==> config.mk <==
export PLATFORM = asap7
export DESIGN_NAME = friet_stream_packer
export DESIGN_NICKNAME = d
export VERILOG_FILES = /design/src/rtl/friet_stream_packer.sv
export SDC_FILE = /design/constraint.sdc
export NUM_CORES = 1
export LEC_CHECK = 0
export BUFFER_PORTS_ARGS = -buffer_cell BUFx2_ASAP7_75t_R
export CORE_AREA = 1 1 22.3 22.5
export CORNER = TC
export CTS_CLUSTER_DIAMETER = 30
export DETAILED_ROUTE_END_ITERATION = 12
export DIE_AREA = 0 0 23.3 23.5
export GPL_ROUTABILITY_DRIVEN = 0
export MAX_ROUTING_LAYER = M5
export PLACE_DENSITY = 0.81
export SLEW_MARGIN = 20
export SYNTH_ARGS = -nofsm -noshare
export SYNTH_HDL_FRONTEND = slang
export SYNTH_SLANG_ARGS = --single-unit
==> constraint.sdc <==
# times in ps, capacitances in fF
create_clock -name clk -period 344 [get_ports clk]
set_input_delay 34.4 -clock clk [delete_from_list [all_inputs] [get_ports clk]]
set_output_delay 34.4 -clock clk [all_outputs]
set_load 3 [all_outputs]
==> src/rtl/friet_stream_packer.sv <==
// Packs a stream of narrow words into wide blocks and queues them behind a
// small FIFO, with optional 0x01 end-of-message padding.
module friet_stream_packer #(
  parameter int DIN_WIDTH       = 32,
  parameter int DIN_SIZE_WIDTH  = 2,
  parameter int DOUT_WIDTH      = 128,
  parameter int DOUT_SIZE_WIDTH = 4,
  parameter int DEPTH_WIDTH     = 1,
  parameter int PAD_ENABLE      = 0
) (
  input  logic                       clk,
  input  logic                       rst,
  input  logic [DIN_WIDTH-1:0]       din,
  input  logic [DIN_SIZE_WIDTH:0]    din_size,
  input  logic                       din_last,
  input  logic                       din_valid,
  output logic                       din_ready,
  output logic [DOUT_WIDTH-1:0]      dout,
  output logic [DOUT_SIZE_WIDTH:0]   dout_size,
  output logic                       dout_last,
  output logic                       dout_valid,
  input  logic                       dout_ready,
  output logic [DEPTH_WIDTH:0]       occupancy
);

  localparam int NB     = DIN_WIDTH / 8;
  localparam int W      = DOUT_WIDTH / DIN_WIDTH;
  localparam int DEPTH  = 1 << DEPTH_WIDTH;
  localparam int WCNT_W = (W > 1) ? $clog2(W) : 1;
  localparam int CW     = DOUT_SIZE_WIDTH + 1;
  localparam int OW     = DEPTH_WIDTH + 1;
  localparam int SW     = DIN_SIZE_WIDTH + 1;

  localparam logic [0:0] ACCUM       = 1'b0;
  localparam logic [0:0] PAD_PENDING = 1'b1;

  logic [0:0]            state;
  logic [WCNT_W-1:0]     wcnt;
  logic [DOUT_WIDTH-1:0] asm_data;
  logic [CW-1:0]         asm_count;

  logic [DOUT_WIDTH-1:0] q_data [DEPTH];
  logic [CW-1:0]         q_size [DEPTH];
  logic                  q_last [DEPTH];
  logic [DEPTH_WIDTH-1:0] rd_ptr;
  logic [DEPTH_WIDTH-1:0] wr_ptr;
  logic [OW-1:0]          occ;

  logic                  pad_on;
  logic                  pop;
  logic                  space;
  logic                  accept;
  logic                  full_word;
  logic                  slot_last;
  logic                  complete;
  logic                  to_pad;
  logic                  push_word;
  logic                  push_pad;
  logic                  push;
  logic [DIN_WIDTH-1:0]  word_mod;
  logic [DOUT_WIDTH-1:0] blk_data;
  logic [CW-1:0]         blk_count;
  logic [DOUT_WIDTH-1:0] push_data;
  logic [CW-1:0]         push_size;
  logic                  push_last;

  assign pad_on    = (PAD_ENABLE != 0);
  assign pop       = (occ != '0) && dout_ready;
  // A pop in the same cycle frees a slot, so a full queue still accepts.
  assign space     = (occ < OW'(DEPTH)) || pop;
  assign din_ready = !rst && (state == ACCUM) && space;
  assign accept    = din_valid && din_ready;
  assign full_word = (din_size == SW'(NB));
  assign slot_last = (wcnt == WCNT_W'(W - 1));
  assign complete  = din_last || slot_last;
  assign to_pad    = pad_on && din_last && full_word && slot_last;
  assign push_word = accept && complete;
  assign push_pad  = (state == PAD_PENDING) && space;
  assign push      = push_word || push_pad;

  // Pad byte goes right after the last valid byte; bytes above it are cleared.
  always_comb begin
    word_mod = din;
    if (pad_on && din_last && !full_word) begin
      for (int unsigned i = 0; i < NB; i++) begin
        if (i == 32'(din_size))
          word_mod[i*8 +: 8] = 8'h01;
        else if (i > 32'(din_size))
          word_mod[i*8 +: 8] = 8'h00;
      end
    end
  end

  always_comb begin
    blk_data = asm_data | (DOUT_WIDTH'(word_mod) << (32'(wcnt) * DIN_WIDTH));
    if (pad_on && din_last && full_word && !slot_last)
      blk_data = blk_data | (DOUT_WIDTH'(8'h01) << ((32'(wcnt) + 1) * DIN_WIDTH));
    blk_count = asm_count + CW'(din_size);
  end

  always_comb begin
    push_data = blk_data;
    push_size = blk_count;
    push_last = din_last && !to_pad;
    if (push_pad) begin
      push_data = DOUT_WIDTH'(8'h01);
      push_size = '0;
      push_last = 1'b1;
    end
  end

  always_ff @(posedge clk) begin
    if (rst) begin
      state     <= ACCUM;
      wcnt      <= '0;
      asm_data  <= '0;
      asm_count <= '0;
      rd_ptr    <= '0;
      wr_ptr    <= '0;
      occ       <= '0;
      for (int unsigned d = 0; d < DEPTH; d++) begin
        q_data[d] <= '0;
        q_size[d] <= '0;
        q_last[d] <= 1'b0;
      end
    end else begin
      if (accept) begin
        if (complete) begin
          wcnt      <= '0;
          asm_data  <= '0;
          asm_count <= '0;
          if (to_pad)
            state <= PAD_PENDING;
        end else begin
          wcnt      <= wcnt + WCNT_W'(1);
          asm_data  <= blk_data;
          asm_count <= blk_count;
        end
      end
      if (push_pad)
        state <= ACCUM;
      if (push) begin
        q_data[wr_ptr] <= push_data;
        q_size[wr_ptr] <= push_size;
        q_last[wr_ptr] <= push_last;
        wr_ptr         <= wr_ptr + DEPTH_WIDTH'(1);
      end
      if (pop)
        rd_ptr <= rd_ptr + DEPTH_WIDTH'(1);
      occ <= occ + OW'(push) - OW'(pop);
    end
  end

  assign dout       = q_data[rd_ptr];
  assign dout_size  = q_size[rd_ptr];
  assign dout_last  = q_last[rd_ptr];
  assign dout_valid = (occ != '0);
  assign occupancy  = occ;

endmodule

==> metrics.md, run 1 <==
| Metric | Value |
|---|---|
| Antenna Cells | 0 |
| Non-filler instance count after layout | 2390 |
| Multi-input logic area | 128 µm² |
| Share of layout cells above drive strength 1 | 0.326 |
| Syn_nets | 2086 |
| Starting Density | 0.593 |
| Tot GR Track Use | 0.167 |
| WL M4 | 716 µm |
| DRT Pass-1 Iters | 4 |
| Unrepaired setup endpoints after global routing | true |
| Total clock buffers created by CTS | 22 |
| Die Height | 23.5 µm |
| Layout overhead on the synthesized area | 13.8% |
| Routed wl M3 | 2.99 mm |
| Register area share after synthesis | 0.443 |
| Synth top area share | 0.443 |
| Tmin final | 375 ps |
| DP Area | 277 µm² |
| Design area | 305 µm² |
| Max FO, Critical Path | 78 |
| Vias in the first global route | 16891 |
| Pin count of the biggest net entering global routing | 122 |
| WL/cell | 2.54 µm |
| Fmax | 2670 MHz |
| Sequential cell area | 119 µm² |
| P_leak | 329 nW |
| Worst slew pin tran | 355 ps |
| Area contributors post-synth | DFFHQNx1 44%, OA21x2 12%, OAI21x1 10% |
| Ys flop type | DFFHQNx1 |
| Critical Path RT | 414 ps |
| Remaining DRCs | 0 |
| Crit end category | register |
| PwrDens | 9660 nW/µm² |
| Port Buf Inserts | 177 |
| Max-slew violations | 58 |
| CTS clk-pin slew, worst paths | 18 ps |
| Count leader, synth | DFFHQNx1 |
| WHS | -0.320 ps |
| Slew margin rel. | -0.109 |
| DR vias/cell | 7.92 |
| Core area | 453 µm² |
| DR iter-0 viols | 539 |
| Status | finished, violations left |
| Final setup viols | 85 |
| Post-Syn Instances | 2045 |
| # IOs | 178 |
| HP Class | input pin to register |
| Final #Nets | 2259 |
| First-pass GRT wire length | 9.07 mm |
| Yosys reg bits | 408 |
| Row cnt | 79 |
| Placed insts | 2247 |
| Ys async rst share | 0 |
| M2 WL | 2.22 mm |
| Setup TNS | -868 ps |
| Setup ws final | -30.8 ps |
| Filler Cells Inserted | 2198 |
| Mapped Area | 268 µm² |
| Tcrit/Tclk final | 1.09 |
| Post-DP HPWL | 3.68 mm |
| Synth unique cells | 30 |
| Synth Area per Inst | 0.131 µm² |
| Routed Antenna Nets | 0 |
| Worst setup path category | register to register |
| Final wirelength | 6.07 mm |
| Final Hold Viols | 1 |
| Die area | 548 µm² |
| Total of max-cap violations | 0 |
| Syn. warnings | 1 |
| Crit path DAT | 444 ps |
| Clk_skew | 9.47 ps |
| Crit path launch type | register |
| Worst skew pair latency | 94 ps |
| CTS root buf | BUFx8 |
| Top Layer Used | M5 |
| Peak supply drop | 4.75 mV |
| Grt total ovfl | 0 |
| Place WS | 33.6 ps |
| H-tree depth | 1 |
| Die W | 23.3 µm |
| CTS tree | built |
| CTS Buffer Depth | 3 |
| Clk sink count | 408 |
| Top post-synthesis cells by count | 408 x DFFHQNx1, 311 x OA21x2, 299 x OR3x1, 232 x OAI21x1, 210 x INVx1 |
| Via count | 18924 |
| Failing checks | negative hold slack, max-slew violations, negative setup slack |
| Synth area leader | DFFHQNx1 |
## cells by family (layout without fill, tap and decap cells)
logic type / count (synthesis) / in the layout / share of synthesized area
xor gates and xnor gates: 6 / 6 / 0.00359
DFF: 408 / 408 / 0.443
AOI/OAI and AO/OA: 749 / 749 / 0.302
adders and majority gates: 1 / 1 / 0.000761
and+or+nand+nor: 498 / 498 / 0.163
buffers and inverters: 383 / 570 / 0.0875
## layout by cell type, fill, tap and decap left out, types with 2 or more instances in the layout
cell type,synthesis,layout
AND2x2,7,7
BUFx3,24,43
OAI21x1,232,232
NAND2x2,0,34
AO21x1,70,69
BUFx4f,15,6
OR2x2,3,3
INVx1,210,210
OA211x2,2,2
BUFx8,0,3
XNOR2x2,4,4
AND3x1,8,8
XOR2x2,2,2
BUFx10,0,6
BUFx6f,7,75
DFFHQNx1,408,407
OR3x1,299,299
OA21x2,311,311
BUFx12f,1,13
NAND2x1,138,104
OAI22x1,2,2
BUFx2,125,179
BUFx24,0,6
BUFx16f,0,25
NOR2x1,39,39
AOI21x1,129,129
## routing by layer
metal  up-vias  track usage
M1        7179            -
M2       10384        0.312
M3        1221        0.260
M4         140       0.0311
M5           0       0.0206
M6           0            -
M7           -            -
## per-stage QoR
step	utilization	hold WS [ps]	total power [mW]
3_3_place_gp	0.613	53.0	1.89
2_1_floorplan	-	41.2	1.81
3_5_place_dp	0.613	53.6	1.89
4_1_cts	0.654	0.0272	2.92
5_1_grt	0.675	0.0486	3.00
6_report	0.675	-0.320	2.95
## worst paths after layout
path,startpoint,cells after the start,slack [ps],to
setup / recovery,occupancy[1],5,-31,q_data[0][68]
hold / removal,din[10],5,-0.3,asm_data[106]
setup reg to reg,occupancy[1],5,-31,q_data[0][68]
hold reg to reg,asm_data[87],1,53,asm_data[87]
## critical path, cell delays in order (launching register included)
cell and delay, ps:
DFFHQNx1 69, NOR2x1 26, OR3x1 46, OR3x1 47
BUFx24 38, OAI21x1 42
## area by class of cell
class                      instances  share of cell area
multi-input combinational       1254               0.419
timing repair buffer             321               0.115
clock inverter                     2            0.000716
clock buffer                      36              0.0307
sequential                       408               0.390
inverter                         211              0.0303
tap                              158              0.0151
## power breakdown
part	internal [mW]	switching, mW	total (mW)
sequential	1.45	0.0261	1.48
combinational	0.187	0.228	0.416
clock	0.570	0.484	1.05
total	2.21	0.738	2.95
## registers in the layout, summed over array words and instances (netlist names), named ones only
| signal | cells |
|---|---|
| rd_ptr | 1 |
| asm_count | 5 |
| q_data | 256 |
| wcnt | 2 |
| q_size | 10 |
| wr_ptr | 1 |
| asm_data | 128 |
| occupancy | 2 |
| q_last | 2 |
## repair_timing
action	in CTS	in global routing
setup endpoints to repair	113	133
hold buffers	83	2
setup buffers	2	5
endpoints found under the hold margin	116	2
gates cloned	3	10
pin swaps	0	10
resized for setup	66	153
Power figures use the tool's default switching activity.
==> run 2: changes to the inputs <==
--- a/config.mk
+++ b/config.mk
@@ -5,12 +5,13 @@
 export SDC_FILE = /design/constraint.sdc
 export NUM_CORES = 1
 export LEC_CHECK = 0
+export ABC_AREA = 1
 export BUFFER_PORTS_ARGS = -buffer_cell BUFx2_ASAP7_75t_R
-export CORE_AREA = 1 1 22.3 22.5
+export CORE_AREA = 1 1 21.9 22.1
 export CORNER = TC
 export CTS_CLUSTER_DIAMETER = 30
 export DETAILED_ROUTE_END_ITERATION = 12
-export DIE_AREA = 0 0 23.3 23.5
+export DIE_AREA = 0 0 22.9 23.1
 export GPL_ROUTABILITY_DRIVEN = 0
 export MAX_ROUTING_LAYER = M5
 export PLACE_DENSITY = 0.81
==> run 2 against run 1 <==
Against the previous run: the run ends with negative setup slack unresolved; routed wire length fell by 6.7%; clock skew decreased by 1.7 ps; maximum frequency increased by 6.1%; synthesized cell count shrank 2.9%; final area is 3.4% lower; hold slack gained 8.9 ps.
==> metrics.md, run 2 <==
| Metric | Value |
|---|---|
| Area contributors post-synth | DFFHQNx1 46%, AO22x2 7.9%, NOR2x1 7.0% |
| Setup ws final | -9.42 ps (+21.4 ps) |
| Post-Syn Instances | 1986 (-2.9%) |
| WL M4 | 651 µm (-9.1%) |
| Clk_skew | 7.79 ps (-1.67 ps) |
| CTS root buf | BUFx4 |
| WHS | 8.61 ps (+8.93 ps) |
| DR vias/cell | 7.41 (-6.4%) |
| Crit end category | primary output |
| Most frequent cells in the layout | 406 x DFFHQNx1, 350 x INVx1, 201 x AO21x1 |
| Syn. warnings | 1 (unchanged) |
| Mapped Area | 258 µm² (-4.0%) |
| Worst setup path category | register to primary output |
| Tot GR Track Use | 0.163 (-0.00337) |
| Share of layout cells above drive strength 1 | 0.343 (+0.0170) |
| Placed insts | 2218 (-1.3%) |
| Place WS | 40.6 ps (+7.08 ps) |
| Row cnt | 77 (-2.5%) |
| Port Buf Inserts | 177 (unchanged) |
| Via count | 17790 (-6.0%) |
| First-pass GRT wire length | 8.58 mm (-5.4%) |
| Pin count of the biggest net entering global routing | 103 (-16%) |
| Crit path DAT | 319 ps (-125 ps) |
| Post-DP HPWL | 3.53 mm (-3.9%) |
| Total clock buffers created by CTS | 47 (+110%) |
| CTS clk-pin slew, worst paths | 16 ps (-3 ps) |
| Worst skew pair latency | 104 ps (+10 ps) |
| Die W | 22.9 µm (-1.7%) |
| Count leader, synth | DFFHQNx1 |
| Tmin final | 353 ps (-21.4 ps) |
| DRT Pass-1 Iters | 4 (unchanged) |
| Fmax | 2830 MHz (+6.1%) |
| Antenna Cells | 0 (unchanged) |
| Setup TNS | -235 ps (+633 ps) |
| Total of max-cap violations | 0 (unchanged) |
| Grt total ovfl | 0 (unchanged) |
| Unrepaired setup endpoints after global routing | true |
| CTS Buffer Depth | 3 (unchanged) |
| P_leak | 293 nW (-11%) |
| Tcrit/Tclk final | 1.03 (-0.0623) |
| Remaining DRCs | 0 (unchanged) |
| Final #Nets | 2259 (unchanged) |
| Filler Cells Inserted | 2149 (-2.2%) |
| Crit path launch type | register |
| Synth area leader | DFFHQNx1 |
| Yosys reg bits | 408 (unchanged) |
| Ys flop type | DFFHQNx1 |
| H-tree depth | 2 (+1) |
| Top post-synthesis cells by count | 408 x DFFHQNx1, 351 x INVx1, 207 x NOR2x1, 201 x AO21x1, 141 x NAND2x1 |
| PwrDens | 10000 nW/µm² (+3.7%) |
| Peak supply drop | 4.69 mV (-1.2%) |
| Max-slew violations | 0 (-100%) |
| CTS tree | built |
| Clk sink count | 408 (unchanged) |
| Core area | 433 µm² (-4.3%) |
| Synth Area per Inst | 0.130 µm² (-1.1%) |
| # IOs | 178 (unchanged) |
| Slew margin rel. | 0.327 (+0.436) |
| Design area | 295 µm² (-3.4%) |
| Starting Density | 0.595 (+0.00180) |
| HP Class | input pin to register |
| Number of flip-flops under the largest register name | 256 (unchanged) |
| Synth top area share | 0.462 (+0.0184) |
| Status | finished, violations left |
| Routed wl M3 | 2.64 mm (-12%) |
| DR iter-0 viols | 394 (-27%) |
| Final Hold Viols | 0 (-1) |
| Syn_nets | 2027 (-2.8%) |
| Final wirelength | 5.66 mm (-6.7%) |
| Reg2reg setup slack | 16 ps (+47 ps) |
| Synth unique cells | 25 (-17%) |
| Failing checks | negative setup slack |
| Non-filler instance count after layout | 2401 (+0.46%) |
| Die area | 529 µm² (-3.4%) |
| Register area share after synthesis | 0.462 (+0.0184) |
| DP Area | 269 µm² (-3.1%) |
| Top flop regs | q_data (256), asm_data (128), q_size (10) |
| Worst slew pin tran | 215 ps (-139 ps) |
| Critical Path RT | 310 ps (-104 ps) |
| Vias in the first global route | 16076 (-4.8%) |
| Layout overhead on the synthesized area | 14.5% |
| Commonest non-fill, non-tap cell in the layout | DFFHQNx1 |
| Die Height | 23.1 µm (-1.7%) |
| Top reg by flops | q_data |
| Ys async rst share | 0 (unchanged) |
| Routed Antenna Nets | 0 (unchanged) |
| Max FO, Critical Path | 30 (-62%) |
| Final setup viols | 70 (-18%) |
| WL/cell | 2.36 µm (-7.2%) |
| M2 WL | 2.23 mm (+0.77%) |
==> run 2: layout make-up <==
type | instances | area [µm²] | area share
Clock buffer | 74 | 10.4 | 0.0354
Clock inverter | 4 | 0.292 | 0.000988
Inverter | 354 | 15.6 | 0.0528
Multi-Input combinational cell | 1086 | 115 | 0.389
Sequential cell | 408 | 119 | 0.403
Tap cell | 154 | 4.49 | 0.0152
Timing Repair Buffer | 321 | 30.5 | 0.103
==> run 2: kinds of logic (layout without fill, tap and decap cells) <==
family / Yosys count / in the layout / synth area share
compound gates: 621 / 621 / 0.274
buf+inv: 492 / 753 / 0.103
simple gates: 458 / 458 / 0.156
flops: 408 / 408 / 0.462
xor+xnor: 6 / 6 / 0.00373
fa+ha+maj: 1 / 1 / 0.000792
==> run 2: metrics by stage <==
step | util | total power [mW]
detailed placement | 0.620 | 1.86
global placement | 0.620 | 1.85
CTS | 0.668 | 2.91
finish | 0.681 | 2.95
floorplan | - | 1.78
global route | 0.681 | 3.02
==> run 2: layer usage <==
| metal | part of all wire | GRT usage | up-vias |
|---|---|---|---|
| M4 | 0.12 | 0.0327 | 160 |
| M5 | 0.024 | 0.0226 | 0 |
| M2 | 0.39 | 0.313 | 9624 |
| M6 | 0 | - | 0 |
| M7 | 0 | - | - |
| M1 | - | - | 6914 |
| M3 | 0.47 | 0.244 | 1092 |
==> run 2: timing repair <==
action                                  CTS  global route
hold endpoints to repair                219             7
setup buffers                             6             3
hold buffers                             86             2
cloned                                    4             6
gates resized for setup                  92           109
pin swaps                                 1             7
endpoints found under the setup margin  134           171
==> run 2: final timing paths <==
kind	start	endpoint	cells past startpoint
max reg2reg	wcnt[1]	q_data[1][87]	6
min reg2reg	q_size[0][3]	q_size[0][3]	1
min	din_valid	wr_ptr	5
max	register	dout[20]	5
==> run 2: power by group <==
part	internal (mW)	switching, mW	leakage [nW]
sequential	1.45	0.0150	89.7
clock	0.554	0.485	13.8
combinational	0.183	0.267	190
total	2.19	0.767	293
==> run 2: critical path, cell delays in order, from the launching register on <==
cell	delay, ps
DFFHQNx3	77
BUFx6f	29
BUFx10	36
NOR2x1	15
AO21x1	23
BUFx3	24
